<file path="config.mk">
export PLATFORM = ihp-sg13g2
export DESIGN_NAME = nor_gate_demux
export DESIGN_NICKNAME = d
export VERILOG_FILES = /design/src/rtl/nor_gate_demux.sv
export SDC_FILE = /design/constraint.sdc
export NUM_CORES = 1
export LEC_CHECK = 0
export BUFFER_PORTS_ARGS = -buffer_cell sg13g2_buf_2
export CAP_MARGIN = 20
export CORE_AREA = 20 20 83 86
export DETAILED_ROUTE_END_ITERATION = 16
export DIE_AREA = 0 0 103 106
export PLACE_DENSITY_LB_ADDON = 0.05
export SYNTH_ARGS = -nofsm -noshare
export SYNTH_HDL_FRONTEND = slang
export SYNTH_SLANG_ARGS = --single-unit
</file>
<file path="constraint.sdc">
create_clock -name clk -period 0.8 [get_ports clk]
set_input_delay 0.08 -clock clk [delete_from_list [all_inputs] [get_ports clk]]
set_output_delay 0.08 -clock clk [all_outputs]
set_load 0.01 [all_outputs]
</file>
<file path="src/rtl/nor_gate_demux.sv">
// Purpose : bitwise 2-input NOR built from per-lane 1:4 demuxes (data tied high, sel = {a,b}), registered.
// Latency : 1 core clock from the capturing edge (in_valid high) to nor_o/minterm_o/onehot_err/out_valid.
// Backpressure: none; accepts one sample per clock whenever in_valid is high, results are never stalled.
//
// Ports:
//   clk        rising-edge clock
//   rst_n      asynchronous active-low reset, clears all outputs
//   in_valid   qualifies a/b; outputs only update on edges where it is high
//   a, b       per-lane operands (WIDTH lanes)
//   nor_o      registered NOR per lane, taken from demux output y0
//   minterm_o  registered demux outputs, lane i at [4i+3:4i], bit 4i+k set when {a[i],b[i]} == k
//   out_valid  one-cycle pulse per captured sample
//   onehot_err registered self-check: some lane's demux outputs were not exactly one-hot

module demux_1to4 (
    input  logic       din,
    input  logic [1:0] sel,
    output logic [3:0] y
);
    // Each output passes din only when sel addresses it.
    assign y[0] = din & ~sel[1] & ~sel[0];
    assign y[1] = din & ~sel[1] &  sel[0];
    assign y[2] = din &  sel[1] & ~sel[0];
    assign y[3] = din &  sel[1] &  sel[0];
endmodule

module nor_gate_demux #(
    parameter int WIDTH = 1
) (
    input  logic                 clk,
    input  logic                 rst_n,
    input  logic                 in_valid,
    input  logic [WIDTH-1:0]     a,
    input  logic [WIDTH-1:0]     b,
    output logic [WIDTH-1:0]     nor_o,
    output logic [4*WIDTH-1:0]   minterm_o,
    output logic                 out_valid,
    output logic                 onehot_err
);

    logic [4*WIDTH-1:0] demux_y;
    logic [WIDTH-1:0]   nor_nxt;
    logic               err_nxt;

    for (genvar i = 0; i < WIDTH; i++) begin : g_lane
        // Data input tied high: the demux turns the 2-bit select into the
        // four minterms of (a,b), so y0 is exactly the NOR of the lane.
        demux_1to4 u_demux (
            .din (1'b1),
            .sel ({a[i], b[i]}),
            .y   (demux_y[4*i +: 4])
        );
    end

    always_comb begin
        nor_nxt = '0;
        err_nxt = 1'b0;
        for (int i = 0; i < WIDTH; i++) begin
            nor_nxt[i] = demux_y[4*i];
            // A healthy demux with a driven data input selects exactly one output.
            if ($countones(demux_y[4*i +: 4]) != 1) begin
                err_nxt = 1'b1;
            end
        end
    end

    always_ff @(posedge clk or negedge rst_n) begin
        if (!rst_n) begin
            nor_o      <= '0;
            minterm_o  <= '0;
            out_valid  <= 1'b0;
            onehot_err <= 1'b0;
        end else begin
            out_valid <= in_valid;
            // Data registers hold their last captured sample when in_valid is low.
            if (in_valid) begin
                nor_o      <= nor_nxt;
                minterm_o  <= demux_y;
                onehot_err <= err_nxt;
            end
        end
    end

endmodule

</file>
==> flow_summary.ini, run 1 <==
[die]
die_height_um = 106
fp-row-count = 16
num_ports = 12
tapCellCount = 0
die-area_um2 = 10900
chipWidth_um = 103
core_area_um2 = 3770
initial_utilization_pct = 9.81

[clock_network]
cts_sinks = 5
htreeDepth = 1
cts_tree = built
clockBufferDepth = 2
cts.clk_slew.worst_paths_ns = 0.04
ctsHoldBuffers = 0
cts_setup_buffers = 0
numCtsBuffers = 3
postCtsResizedCells = 0
cts.root.buffer_cell = buf_2
clkLatencyLatePin_ns = 0.14

[layout]
fin_cells = 29
final_nets = 35
post_route_cells_drive_above_1_share_pct = 44.8
antenna-diode-count = 0
area_delta_synth_final_pct = 29.4

[timing]
finalCritPeriodShare_pct = 64.6
fin_skew_ns = 0
timing_max_transition_violations_final = 0
setup-tns-final_ns = 0
timing.slew.headroom_pct = 96.8
final_critical_path_setup_slack_ns = 0.284
drv_fanout = 0
final-setup-viol-count = 0
worst_pin_slew_ns = 0.0791
period_needed_ns = 0.516
timing_hold_violations_final = 0
grt_setup_unrepaired = no
fmax_ghz = 1.94
final.hold.worst_slack_ns = 0.0754

[worst_setup_path]
timing.reg2reg.worst_path_depth = 1
startpoint = minterm_o[0]
reg2reg_from = minterm_o[0]
timing.critical_path.fanout_max = 3
criticalPathCategory = register to primary output
path_cells = buf_2
worst_setup_path_end_kind = primary output
timing.critical_path.depth = 1
critPathMaxStageDelay_ns = 0.20
worst_ep_arrival_time_ns = 0.44
worst_setup_path_endpoint = nor_o
critical_path_required_ns = 0.72
critical_path.startpoint_type = register
regToRegEndpoint = minterm_o[0]
critPathSlowestCell = dfrbpq_1
timing.critical_path.max_delay_family = flip-flops
timing.reg2reg.setup_slack_ns = 0.38
worst-path-buf-inv = 1

[synth]
synth.top_cell.area_share_pct = 66.2
ys_seq_elements = 5
yosys.cell_count.top_type = dfrbpq_1
synth_commonest_cells = 5 x dfrbpq_1, 3 x mux2_1, 2 x buf_1, 2 x nor2b_1
synthesis.nets = 22
syn_avg_cell_area_um2 = 21.8
synth_area_leader_cell = dfrbpq_1
netlist_area_um2 = 370
synth_cell_type_count = 9
yosys_warnings = 1
ranking_of_synthesized_cells_by_area = dfrbpq_1 66%, mux2_1 15%, nor2b_1 4.9%
ys_seq_area_share_pct = 66.2
postSynthCellCount = 17
synth-main-ff-cell = dfrbpq_1

[drt]
dr.first_iter.drc_count = 1
dr.pass1.iters = 2
route.detailed.wl_per_inst_um = 31.0
drt.antenna.violating_nets = 0
drc_errors = 0
route.final.wire_length_um = 900
drt-vias-per-instance = 5.00
routed-via-count = 145

[global_route]
vias_in_the_first_global_route = 188
antenna_found_initial = 0
groute.usage.overall_pct = 1.40
grt_max_degree = 7
globalRoute.totalOverflow = 0
wire_length_of_the_first_global_routing_pass_um = 1350

[placement]
gp_congestion = 0.484
placed_cells = 25
dp_slack_ns = 0.319
port_buffers = 10

[power_and_ir_drop]
leakage_nw = 207
vdd_ir_drop_max_uv = 682
power_density_over_the_cells_nw_per_um2 = 1170

[hold_path]
worstHoldPathType = input pin to register

[run_status]
status = finished clean

[flow_run]
cap_viol_max_count = 0
[how the worst min path moves through the flow]
stage | startpoint | endpoint | slack [ns] | cells past startpoint
after floorplan | in_valid | out_valid | 0.11 | 0
after CTS | in_valid | out_valid | 0.08 | 1
after detailed placement | in_valid | out_valid | 0.23 | 1
final | in_valid | out_valid | 0.08 | 1
after global placement | in_valid | out_valid | 0.23 | 1
after global routing | in_valid | out_valid | 0.07 | 1
[cells in the final DEF, fill, tap and decap left out, drive strengths merged]
cell type / netlist / final
buf: 2 / 13
dfrbpq: 5 / 5
inv: 1 / 2
mux2: 3 / 3
nand3: 1 / 1
nor2: 1 / 1
nor2b: 2 / 2
o21ai: 1 / 1
tielo: 1 / 1
[per-stage QoR]
stage          instance area [µm²]  total power (W)  utilization, %
6_report                       479         0.000560            12.7
3_3_place_gp                   446         0.000423            11.8
5_1_grt                        479         0.000592            12.7
2_1_floorplan                  370         0.000390               -
3_5_place_dp                   446         0.000423            11.8
4_1_cts                        479         0.000569            12.7
[final cells by class]
class                   instances  area (µm²)
fillers                       288        3290
flip-flops and latches          5         245
multi-input cells               8        98.0
repair buffers                 10        90.7
clock buffers                   3        27.2
tie cells                       1        7.26
clock inverters                 1        5.44
inverters                       1        5.44
[per-layer routing]
| layer | vias to the layer above | routed length, µm | track usage, % |
|---|---|---|---|
| Metal2 | 66 | 384 | 3.03 |
| Metal5 | - | 0 | 0 |
| Metal3 | 0 | 516 | 2.60 |
| Metal4 | 0 | 0 | 0 |
| Metal1 | 79 | - | - |
[state kept, by name (all words and copies together), names as in the netlist]
| register | flops |
|---|---|
| out_valid | 1 |
| minterm_o | 4 |
[power by group]
group,switching [W],internal [W]
Combinational,0.0000242,0.0000283
Sequential,0.00000591,0.000358
Clock,0.0000656,0.0000773
[logic make-up after synthesis]
logic type / Yosys count / synth area share (%)
flip-flops: 5 / 66.2
other: 1 / 1.96
AND/OR/NAND/NOR: 4 / 9.31
buffers and inverters: 3 / 5.39
AO/OA/AOI/OAI: 1 / 2.45
multiplexers: 3 / 14.7
No activity file was read; power rests on OpenSTA's default activity.
==> inputs of run 2 (changes only) <==
- ABC_AREA: not set -> 1
==> run 2 against run 1 <==
Compared with the run above:
- sequential share of layout area fell by 2.2 points
- critical endpoint unchanged
- largest cell class unchanged
- critical path depth unchanged
- cell count increased by 24%
- first-iteration DRC count grew to 6.0 times the previous value
- global-route usage is 0.058 points higher
- clock skew did not move
==> flow_summary.ini, run 2 <==
[die]
core_area_um2 = 3770
initial_utilization_pct = 10.4
num_ports = 12
fp-row-count = 16
die_height_um = 106
tapCellCount = 0
die-area_um2 = 10900
chipWidth_um = 103

[power_and_ir_drop]
total_switching_power_w = 0.0000992
fraction_of_power_consumed_by_combinational_cells_pct = 8.9
power_density_over_the_cells_nw_per_um2 = 1110
seq_power_share_pct = 65.1
p_sw_share_pct = 17.9
leakage_nw = 202
internal_dissipation_w = 0.000455
vdd_ir_drop_max_uv = 2720
power.clock.fraction_pct = 26.0

[layout]
top_register = minterm_o
final_nets = 42
post_route_cells_drive_above_1_share_pct = 41.7
antenna-diode-count = 0
layout.cells.most_common = buf_2
largestRegisters = minterm_o x4, out_valid x1
mostFrequentLayoutCells = 13 x buf_2, 9 x nand2_1, 5 x dfrbpq_1, 3 x inv_1, 3 x nand3_1
final_core_util_pct = 13.3
fin_cells = 36
area_delta_synth_final_pct = 27.8
largest_register_ff_count = 4

[worst_setup_path]
timing.reg2reg.worst_path_depth = 2
critical_path_required_ns = 0.72
worst_setup_path_end_kind = primary output
timing.critical_path.fanout_max = 3
regToRegEndpoint = minterm_o[0]
critPathMaxStageDelay_ns = 0.20
criticalPathCategory = register to primary output
startpoint = minterm_o[0]
reg2reg_from = minterm_o[0]
worst_ep_arrival_time_ns = 0.44
path_cells = buf_2
timing.critical_path.max_delay_family = flip-flops
critPathSlowestCell = dfrbpq_1
critical_path.startpoint_type = register
timing.reg2reg.setup_slack_ns = 0.40
worst-path-buf-inv = 1

[clock_network]
numCtsBuffers = 3
postCtsResizedCells = 0
htreeDepth = 1
ctsHoldBuffers = 0
clockBufferDepth = 2
cts.root.buffer_cell = buf_2
cts_setup_buffers = 0
clkLatencyLatePin_ns = 0.14
cts.clk_slew.worst_paths_ns = 0.04
cts_sinks = 5
cts_tree = built

[synth]
synth_cell_type_count = 8
ys_seq_area_share_pct = 62.5
yosys_warnings = 1
postSynthCellCount = 24
yosys.cell_count.top_type = nand2_1
netlist_area_um2 = 392
synth_area_leader_cell = dfrbpq_1
ys_seq_elements = 5
synthesis.nets = 29
synth_commonest_cells = 9 x nand2_1, 5 x dfrbpq_1, 3 x nand3_1
synth.top_cell.area_share_pct = 62.5
syn_avg_cell_area_um2 = 16.3
synth-main-ff-cell = dfrbpq_1
ranking_of_synthesized_cells_by_area = dfrbpq_1 63%, nand2_1 17%, nand3_1 6.9%

[drt]
dr.first_iter.drc_count = 6
detailroute.wirelength.metal4_um = 0
routed-via-count = 169
metal3_wirelength_um = 491
detail_route.wirelength.metal2_um = 465
route.final.wire_length_um = 956
dr.max_layer_used = Metal3
dr.pass1.iters = 2
route.detailed.wl_per_inst_um = 26.6
drt-vias-per-instance = 4.69
drc_errors = 0
drt.antenna.violating_nets = 0

[global_route]
wire_length_of_the_first_global_routing_pass_um = 1470
groute.usage.overall_pct = 1.45
grt_max_degree = 7
globalRoute.totalOverflow = 0
vias_in_the_first_global_route = 214
antenna_found_initial = 0

[placement]
port_buffers = 10
gp_congestion = 0.485
placed_cells = 32
place_hpwl_um = 763

[hold_path]
timing.hold.worst_path_depth = 1
worstHoldEndpoint = out_valid
min_from = in_valid
worstHoldPathType = input pin to register

[timing]
fin_skew_ns = 0
worst_pin_slew_ns = 0.0819
setup-tns-final_ns = 0
finalCritPeriodShare_pct = 64.5
period_needed_ns = 0.516
timing_hold_violations_final = 0
timing.slew.headroom_pct = 96.7
timing_max_transition_violations_final = 0
fmax_ghz = 1.94
final-setup-viol-count = 0
grt_setup_unrepaired = no
drv_fanout = 0

[flow_run]
cap_viol_max_count = 0

[run_status]
status = finished clean
-- run 2: cell count changes in the layout (fill, tap and decap cells not counted), moves of 2 or more --
cell | previous run | this run
mux2_1 | 3 | 0
nand2_1 | 0 | 9
nand3_1 | 1 | 3
nor2b_1 | 2 | 0
-- run 2: cell type report --
class / instances / area, µm²
Fill cell: 298 / 3270
Sequential cell: 5 / 245
Multi-Input combinational cell: 13 / 103
Timing Repair Buffer: 10 / 90.7
Clock buffer: 3 / 27.2
Inverter: 3 / 21.8
Tie cell: 1 / 7.26
Clock inverter: 1 / 5.44
-- run 2: cell families after synthesis --
logic type | after synthesis | synth area share (%)
and+or+nand+nor | 13 | 26.4
DFF | 5 | 62.5
buffers and inverters | 5 | 9.26
other | 1 | 1.85
-- run 2: power by group through the flow --
stage          Clock (W)  Sequential (W)  Combinational [W]
2_1_floorplan          0        0.000368          0.0000150
3_3_place_gp           0        0.000364          0.0000520
3_5_place_dp           0        0.000365          0.0000512
4_1_cts         0.000153        0.000361          0.0000513
5_1_grt         0.000165        0.000362          0.0000571
6_report        0.000144        0.000361          0.0000491
-- run 2: stage by stage --
stage / hold slack [ns] / worst slack, ns / power, W / instance area [µm²]
3_5_place_dp: 0.231 / 0.359 / 0.000416 / 468
6_report: 0.0807 / 0.284 / 0.000554 / 501
3_3_place_gp: 0.234 / 0.352 / 0.000416 / 468
5_1_grt: 0.0722 / 0.231 / 0.000584 / 501
2_1_floorplan: 0.112 / 0.401 / 0.000383 / 392
4_1_cts: 0.0769 / 0.265 / 0.000565 / 501
-- run 2: worst max-delay path by stage --
| stage | cells after the start | endpoint | slack, ns |
|---|---|---|---|
| floorplan | 2 | minterm_o[0] | 0.40 |
| global placement | 3 | minterm_o[2] | 0.35 |
| detailed placement | 3 | minterm_o[1] | 0.36 |
| CTS | 1 | nor_o | 0.26 |
| global route | 1 | nor_o | 0.23 |
| finish | 1 | nor_o | 0.28 |
-- run 2: routing by layer --
| layer | track usage, % | vias up |
|---|---|---|
| Metal1 | - | 97 |
| Metal2 | 3.17 | 72 |
| Metal3 | 2.70 | 0 |
| Metal4 | 0 | 0 |
| Metal5 | 0 | - |
